--- src/rtl/pwm_capture.sv ---
// -----------------------------------------------------------------------------
// pwm_capture
//
// Measures an incoming PWM waveform. For every complete input cycle it reports
// the period (rising edge to rising edge) and the high time (rising edge to
// falling edge), both in clk cycles, with a one-cycle valid strobe. A line with
// no edges for 2^nbits-1 cycles raises timeout and latches the line level.
//
// Ports
//   clk      system clock
//   rst      asynchronous reset, active low
//   en       measurement enable; low forces the block idle
//   in       PWM input, asynchronous to clk
//   period   clk cycles between the last two rising edges
//   high     clk cycles from a rising edge to the following falling edge
//   valid    one-cycle strobe: period/high were updated this cycle
//   timeout  no edge for 2^nbits-1 cycles; cleared by the next valid
//   level    synchronized line level captured when timeout asserts
// -----------------------------------------------------------------------------
module pwm_capture #(
    parameter int nbits = 16
) (
    input  logic             clk,
    input  logic             rst,
    input  logic             en,
    input  logic             in,
    output logic [nbits-1:0] period,
    output logic [nbits-1:0] high,
    output logic             valid,
    output logic             timeout,
    output logic             level
);

    typedef enum logic [1:0] {
        S_IDLE,
        S_ARM,
        S_HIGH,
        S_LOW
    } state_t;

    localparam logic [nbits-1:0] CNT_MAX = '1;
    localparam logic [nbits-1:0] CNT_ONE = {{(nbits-1){1'b0}}, 1'b1};

    state_t           state;
    logic             s1;
    logic             s2;
    logic             prev;
    logic [nbits-1:0] cnt;
    logic [nbits-1:0] cnt_inc;
    logic [nbits-1:0] idle_cnt;
    logic [nbits-1:0] high_tmp;
    logic             rise;
    logic             fall;

    assign rise = s2 & ~prev;
    assign fall = ~s2 & prev;

    // The measurement counter saturates rather than wrapping, so a long high
    // phase still leads to a timeout instead of a bogus short period.
    assign cnt_inc = (cnt == CNT_MAX) ? cnt : cnt + CNT_ONE;

    // Two-flop synchronizer followed by an edge-detect history flop.
    // NOTE: flops use non-blocking assignments so every stage samples the
    // pre-edge value of the one before it; blocking would collapse the chain.
    always_ff @(posedge clk or negedge rst) begin
        if (!rst) begin
            s1   <= 1'b0;
            s2   <= 1'b0;
            prev <= 1'b0;
        end else begin
            s1   <= in;
            s2   <= s1;
            prev <= s2;
        end
    end

    always_ff @(posedge clk or negedge rst) begin
        if (!rst) begin
            state    <= S_IDLE;
            cnt      <= '0;
            idle_cnt <= '0;
            high_tmp <= '0;
            period   <= '0;
            high     <= '0;
            valid    <= 1'b0;
            timeout  <= 1'b0;
            level    <= 1'b0;
        end else begin
            valid <= 1'b0;
            if (!en) begin
                // Any partial measurement is dropped; reported values hold.
                state    <= S_IDLE;
                cnt      <= '0;
                idle_cnt <= '0;
            end else begin
                case (state)
                    S_IDLE: begin
                        state    <= S_ARM;
                        idle_cnt <= '0;
                    end

                    // Waits for a clean rising edge so the first measurement
                    // never includes a partial cycle.
                    S_ARM: begin
                        if (rise) begin
                            cnt   <= CNT_ONE;
                            state <= S_HIGH;
                        end else if (idle_cnt == CNT_MAX) begin
                            timeout  <= 1'b1;
                            level    <= s2;
                            idle_cnt <= '0;
                        end else begin
                            idle_cnt <= idle_cnt + CNT_ONE;
                        end
                    end

                    // cnt keeps running through HIGH and LOW so that at the
                    // closing rise it holds the full period.
                    S_HIGH: begin
                        if (fall) begin
                            high_tmp <= cnt;
                            cnt      <= cnt_inc;
                            state    <= S_LOW;
                        end else if (cnt == CNT_MAX) begin
                            timeout  <= 1'b1;
                            level    <= s2;
                            idle_cnt <= '0;
                            state    <= S_ARM;
                        end else begin
                            cnt <= cnt_inc;
                        end
                    end

                    S_LOW: begin
                        if (rise) begin
                            period  <= cnt;
                            high    <= high_tmp;
                            valid   <= 1'b1;
                            timeout <= 1'b0;
                            cnt     <= CNT_ONE;
                            state   <= S_HIGH;
                        end else if (cnt == CNT_MAX) begin
                            timeout  <= 1'b1;
                            level    <= s2;
                            idle_cnt <= '0;
                            state    <= S_ARM;
                        end else begin
                            cnt <= cnt_inc;
                        end
                    end

                    default: state <= S_IDLE;
                endcase
            end
        end
    end

endmodule
--- config.mk ---
export PLATFORM = ihp-sg13g2
export DESIGN_NAME = pwm_capture
export DESIGN_NICKNAME = d
export VERILOG_FILES = /design/src/rtl/pwm_capture.sv
export SDC_FILE = /design/constraint.sdc
export NUM_CORES = 1
export LEC_CHECK = 0
export ABC_AREA = 0
export CORE_MARGIN = 35
export CORE_UTILIZATION = 40
export DETAILED_ROUTE_END_ITERATION = 7
export DONT_BUFFER_PORTS = 1
export GPL_TIMING_DRIVEN = 1
export HOLD_SLACK_MARGIN = 0.08
export PLACE_DENSITY = 0.55
export SLEW_MARGIN = 20
export SYNTH_ARGS = -nofsm -noshare
export SYNTH_HDL_FRONTEND = slang
export SYNTH_SLANG_ARGS = --single-unit
--- constraint.sdc ---
create_clock -name clk -period 1.6 [get_ports clk]
set_clock_uncertainty 0.15 [all_clocks]
set_input_delay 0.16 -clock clk [delete_from_list [all_inputs] [get_ports clk]]
set_output_delay 0.16 -clock clk [all_outputs]
set_load 0.02 [all_outputs]
==> flow_metrics.env, run 1 <==
export IMPL_status="complete, but fails checks"
export IMPL_violations="negative hold slack, max-fanout violations"
export IMPL_dieArea_mm2=0.0413
export IMPL_cts_tree="built"
export IMPL_grt_max_degree=89
export IMPL_fin_setup_tns_ns=0
export IMPL_core_area_mm2=0.0171
export IMPL_setup_violations=0
export IMPL_syn_to_final_growth_pct=8.43
export IMPL_drt_pass1_iter_count=4
export IMPL_synth_avg_cell_area_um2=20.8
export IMPL_grt_pass1_wl_um=18300
export IMPL_port_buffers=0
export IMPL_n_antenna_cell=0
export IMPL_synth_ff_type="dfrbpq_1"
export IMPL_drv_fanout=1
export IMPL_finalNetCount=386
export IMPL_dieWidth_um=203
export IMPL_htreeDepth=4
export IMPL_crit_type="flop to flop"
export IMPL_ant_nets=0
export IMPL_power_leakage_nw=630
export IMPL_placed_cells=358
export IMPL_worst_setup_path_end_kind="flop"
export IMPL_ios=39
export IMPL_drc=0
export IMPL_wl_per_cell_um=29.7
export IMPL_clockRootBuffer="buf_4"
export IMPL_relSlewSlack_pct=89.3
export IMPL_synth_fp_nets=345
export IMPL_final_common_cell="dfrbpq_1"
export IMPL_start_util_pct=41.6
export IMPL_min_period_ns=1.46
export IMPL_tapCellCount=0
export IMPL_cts_hold_buffers=4
export IMPL_gp_congestion=0.510
export IMPL_power_density_mw_per_mm2=579
export IMPL_cp_required_ns=1.65
export IMPL_ys_types=30
export IMPL_yosys_warnings=1
export IMPL_syn_inst=341
export IMPL_crit_fanout=8
export IMPL_final_layout_size_suffix_gt1_share_pct=10.1
export IMPL_path_clk_slew_ns=0.04
export IMPL_viasPerCell=6.61
export IMPL_hold_path_class="input port to asynchronous set/reset pin"
export IMPL_cpPeakStageDelay_ns=0.26
export IMPL_drt_wl_total_um=11500
export IMPL_grt_total_usage_pct=3.83
export IMPL_vias=2565
export IMPL_maxClockFrequency_mhz=685
export IMPL_dr_first_iter_drc_count=127
export IMPL_critPathArrivalTime_ns=1.51
export IMPL_hold_violations=88
export IMPL_cp_start_kind="flop"
export IMPL_cts_sinks=88
export IMPL_grt_antenna_before_repair=0
export IMPL_period_share_pct=91.2
export IMPL_slowest_stage="dfrbpq_1"
export IMPL_crit_top_cell="nand4_1"
export IMPL_drv_cap=0
export IMPL_die_h_um=203
export IMPL_worst_pin_slew_ns=0.268
export IMPL_rsz0062_at_grt="no"
export IMPL_dp_hpwl_um=8230
export IMPL_synth_area_mm2=0.00711
export IMPL_vdd_ir_drop_max_uv=5410
export IMPL_rows=34
export IMPL_path_cells="nand4_1, nor3_2, nand4_1, nand2_2, buf_2, a22oi_1"
export IMPL_grt_overflow_total=0
export IMPL_ys_ff_latch=88
export IMPL_grt_pass1_vias=2785
export IMPL_fin_cells=388
export IMPL_clk_latency_ns=0.33
export IMPL_yosysSeqAreaShare_pct=60.7
export IMPL_cts_buffers=17
export IMPL_slew_viol_final=0
export IMPL_whs_ns=-0.210
export IMPL_layout_common_cells="dfrbpq_1, mux2_1, inv_1"
export IMPL_clock_path_buffers=2
## through the flow
stage / utilization [%] / setup slack (ns) / cell area, um2 / power, mW / hold slack [ns]
finish: 45.1 / 0.141 / 7700 / 4.46 / -0.210
global route: 45.1 / 0.0264 / 7700 / 4.58 / -0.203
CTS: 45.0 / 0.0471 / 7690 / 4.50 / -0.169
detailed placement: 42.1 / 0.0569 / 7190 / 3.16 / 0.0370
global placement: 42.1 / 0.116 / 7190 / 3.16 / 0.0360
floorplan: - / 0.336 / 7110 / 3.14 / 0.0336
## synthesized netlist by cell type, types with 3 or more instances
cell,count,area share (%)
dfrbpq_1,88,61
mux2_1,48,12
a21oi_1,29,3.7
inv_1,25,1.9
nor2_1,17,1.7
o21ai_1,17,2.2
nand3_1,13,1.7
and2_1,10,1.3
a22oi_1,9,1.4
nor2b_1,9,1.1
nand4_1,8,1.2
nand2_1,7,0.72
nor3_1,7,0.89
a21oi_2,6,1.2
buf_1,6,0.61
and3_1,5,0.89
buf_2,5,0.64
and4_1,4,0.82
nor4_1,4,0.61
or2_1,4,0.51
nand2b_1,3,0.38
nor3_2,3,0.69
## final timing paths
kind                         from           end  slack, ns  cells after the start
hold reg to reg                s2          prev       0.11                      0
max in group asynchronous     rst    period[15]       1.44                      0
setup / recovery           cnt[1]  idle_cnt[10]       0.14                      6
hold / removal                rst   idle_cnt[7]      -0.21                      0
min in group clk               s2          prev       0.11                      0
setup reg to reg           cnt[1]  idle_cnt[10]       0.14                      6
## logic make-up after synthesis
kind of cell,share of synthesized area (%)
and+or+nand+nor,13.7
muxes,12.8
DFF,60.7
buffers and inverters,3.93
AOI/OAI and AO/OA,8.88
## layout make-up
class | count | area (um2)
Clock inverter | 8 | 43.5
Sequential cell | 88 | 4310
Clock buffer | 17 | 392
Inverter | 26 | 143
Fill cell | 960 | 9380
Multi-Input combinational cell | 214 | 2510
Timing Repair Buffer | 35 | 299
## power by group
group | switching, mW | internal [mW]
Combinational | 0.0477 | 0.0381
Clock | 0.552 | 0.768
Sequential | 0.0328 | 3.02
## timing repair
action,CTS,global route
endpoints found under the hold margin,110,86
setup buffers,0,1
resized for setup,0,1
setup endpoints to repair,0,9
## sequential cells by signal, indices dropped and copies added (netlist names), 2 cells and up
| name | flops |
|---|---|
| cnt | 16 |
| idle_cnt | 16 |
| period | 16 |
| high_tmp | 16 |
| state | 2 |
| high | 16 |
## worst max-delay path, delay by kind of cell (launching register included)
| kind | cells | cell delay, ns |
|---|---|---|
| buffers and inverters | 1 | 0.15 |
| AND/OR/NAND/NOR | 4 | 0.69 |
| AO/OA/AOI/OAI | 1 | 0.09 |
| flip-flops | 1 | 0.26 |
## layer usage
metal	vias to the layer above	share of wire, %	track usage, %	routed length [um]
Metal1	1361	-	-	-
Metal2	1180	51	8.50	5820
Metal3	24	49	6.94	5610
Metal4	0	0.82	0	94
Metal5	-	0	0	0
No activity file was read; power rests on OpenSTA's default activity.
==> inputs of run 2 (changes only) <==
- ABC_AREA: 0 -> 1
==> run 2 against run 1 <==
The flow finishes with violations (negative hold slack, max-fanout violations, negative setup slack). Global-route usage rose by 0.13 points. Synthesized area up 2.3%. Sequential share of layout area shrank 5.0 points. Design area grew 9.8%. Register-to-register slack worse by 0.28 ns. First-iteration DRC count fell by 24%.
==> flow_metrics.env, run 2 <==
export IMPL_worst_pin_slew_ns=0.240
export IMPL_worst_setup_path_end_kind="flop"
export IMPL_place_area_mm2=0.00767
export IMPL_cp_start_kind="flop"
export IMPL_die_h_um=205
export IMPL_port_buffers=0
export IMPL_yosysTopAreaCell="dfrbpq_1"
export IMPL_final_common_cell="dfrbpq_1"
export IMPL_pwr_share_seq_pct=67.7
export IMPL_grt_overflow_total=0
export IMPL_grt_max_degree=89
export IMPL_netlist_area_leader_share_pct=59.3
export IMPL_slew_viol_final=0
export IMPL_period_share_pct=109
export IMPL_drv_cap=0
export IMPL_synth_area_mm2=0.00727
export IMPL_fin_cells=500
export IMPL_drt_wl_total_um=12300
export IMPL_layout_common_cells="dfrbpq_1, inv_1, buf_1"
export IMPL_wl_metal4_um=131
export IMPL_grt_pass1_wl_um=19400
export IMPL_relSlewSlack_pct=90.4
export IMPL_finalNetCount=498
export IMPL_viasPerCell=5.92
export IMPL_vdd_ir_drop_max_uv=4170
export IMPL_switchingPower_mw=0.914
export IMPL_pwr_share_comb_pct=5.5
export IMPL_htreeDepth=4
export IMPL_critPathArrivalTime_ns=1.79
export IMPL_rows=34
export IMPL_fin_ws_ns=-0.144
export IMPL_tapCellCount=0
export IMPL_ys_top_cells_by_count="dfrbpq_1, nand2_1, inv_1, nor2_1, o21ai_1"
export IMPL_clock_path_buffers=2
export IMPL_grt_pass1_vias=3023
export IMPL_syn_inst=420
export IMPL_cts_sinks=88
export IMPL_p_int_mw=4.12
export IMPL_cts_buffers=17
export IMPL_placed_cells=461
export IMPL_min_period_ns=1.74
export IMPL_cts_tree="built"
export IMPL_power_leakage_nw=594
export IMPL_yosys_warnings=1
export IMPL_cts_hold_buffers=10
export IMPL_vias=2961
export IMPL_dieWidth_um=205
export IMPL_yosysMostFrequentCell="dfrbpq_1"
export IMPL_synth_avg_cell_area_um2=17.3
export IMPL_grt_total_usage_pct=3.96
export IMPL_n_antenna_cell=0
export IMPL_synthTopCellsByArea="dfrbpq_1, nand2_1, o21ai_1"
export IMPL_dieArea_mm2=0.0419
export IMPL_syn_to_final_growth_pct=16.4
export IMPL_fin_area_mm2=0.00846
export IMPL_setup_violations=33
export IMPL_power_density_mw_per_mm2=595
export IMPL_cp_required_ns=1.65
export IMPL_hold_path_class="input port to asynchronous set/reset pin"
export IMPL_grt_antenna_before_repair=0
export IMPL_yosysSeqAreaShare_pct=59.3
export IMPL_whs_ns=-0.213
export IMPL_p_clk_share_pct=26.9
export IMPL_clockRootBuffer="buf_4"
export IMPL_hold_violations=107
export IMPL_ys_types=23
export IMPL_crit_type="flop to flop"
export IMPL_ys_ff_latch=88
export IMPL_drc=0
export IMPL_synth_ff_type="dfrbpq_1"
export IMPL_dr_first_iter_drc_count=97
export IMPL_gp_congestion=0.468
export IMPL_drv_fanout=1
export IMPL_route_metal3_wl_um=5690
export IMPL_drt_pass1_iter_count=4
export IMPL_dp_hpwl_um=8480
export IMPL_path_clk_slew_ns=0.04
export IMPL_status="complete, but fails checks"
export IMPL_maxClockFrequency_mhz=573
export IMPL_wl_per_cell_um=24.6
export IMPL_rsz0062_at_grt="yes"
export IMPL_p_sw_share_pct=18.2
export IMPL_ant_nets=0
export IMPL_clk_latency_ns=0.33
export IMPL_ios=39
export IMPL_violations="negative hold slack, max-fanout violations, negative setup slack"
export IMPL_final_layout_size_suffix_gt1_share_pct=16.4
export IMPL_wl_metal2_um=6480
export IMPL_synth_fp_nets=424
export IMPL_core_area_mm2=0.0173
export IMPL_crit_fanout=8
export IMPL_start_util_pct=42.1
==> run 2: cell types whose count changed in the layout (fill, tap and decap cells not counted), sizes merged, moves of 14 or more <==
cell,previous run,this run
nand2,9,77
mux2,50,16
buf,48,80
nor2,19,41
o21ai,17,38
inv,34,51
nor3,10,24
==> run 2: critical path, cell delays in order (launching register included) <==
cell      delay (ns)
dfrbpq_2        0.19
nand2_2         0.06
nor3_2          0.08
nand4_1         0.15
nor3_2          0.13
nand4_1         0.16
nor3_2          0.11
nand3_1         0.14
buf_1           0.12
buf_8           0.09
buf_16          0.08
a21o_1          0.10
o21ai_1         0.04
==> run 2: area by class of cell <==
cell class	instances	area, um2
flip-flops and latches	88	4310
inverters	43	243
clock inverters	8	43.5
fillers	997	8810
multi-input cells	271	2690
repair buffers	73	777
clock buffers	17	392
==> run 2: timing repair <==
item | CTS | global route
setup buffers | 1 | 3
pin swaps | 0 | 1
endpoints found under the setup margin | 32 | 57
hold endpoints to repair | 122 | 108
gates resized for setup | 18 | 19
==> run 2: path summary, 6_finish.rpt <==
kind | startpoint | end | slack, ns | depth (start not counted)
hold reg to reg | s2 | prev | 0.08 | 0
setup / recovery | cnt[0] | cnt[1] | -0.14 | 12
setup reg to reg | cnt[0] | cnt[1] | -0.14 | 12
max in group asynchronous | rst | cnt[14] | 1.41 | 0
hold / removal | rst | s1 | -0.21 | 0
min in group clk | en | idle_cnt[5] | -0.21 | 2
==> run 2: power groups by stage <==
stage	Sequential, mW	Clock, mW	Combinational [mW]
3_5_place_dp	3.46	0	0.231
5_1_grt	3.43	1.47	0.315
3_3_place_gp	3.46	0	0.230
6_report	3.41	1.35	0.275
4_1_cts	3.42	1.39	0.266
2_1_floorplan	3.40	0	0.168
==> run 2: metrics by stage <==
| stage | hold WS, ns | setup TNS (ns) | worst slack, ns | power (mW) | utilization [%] |
|---|---|---|---|---|---|
| floorplan | 0.0336 | -8.20 | -0.334 | 3.57 | - |
| global placement | 0.0350 | -2.04 | -0.108 | 3.69 | 44.4 |
| detailed placement | 0.0356 | -2.91 | -0.129 | 3.69 | 44.4 |
| CTS | -0.211 | -3.18 | -0.123 | 5.08 | 48.3 |
| global route | -0.223 | -9.68 | -0.313 | 5.22 | 49.0 |
| finish | -0.213 | -3.64 | -0.144 | 5.03 | 49.0 |
==> run 2: metal layers <==
layer | up-vias | part of all wire [%] | GRT usage (%)
Metal5 | - | 0 | 0
Metal2 | 1310 | 53 | 9.35
Metal3 | 41 | 46 | 6.75
Metal4 | 0 | 1.1 | 0
Metal1 | 1610 | - | -
==> run 2: kinds of logic (layout without fill, tap and decap cells) <==
group           count (synthesis)  in the layout  share of synthesized area [%]
compound gates                 75             75                           10.0
xor+xnor                        9              9                           1.80
buf+inv                        61            141                           5.44
flops                          88             88                           59.3
mux                            16             16                           3.99
simple gates                  171            171                           19.4
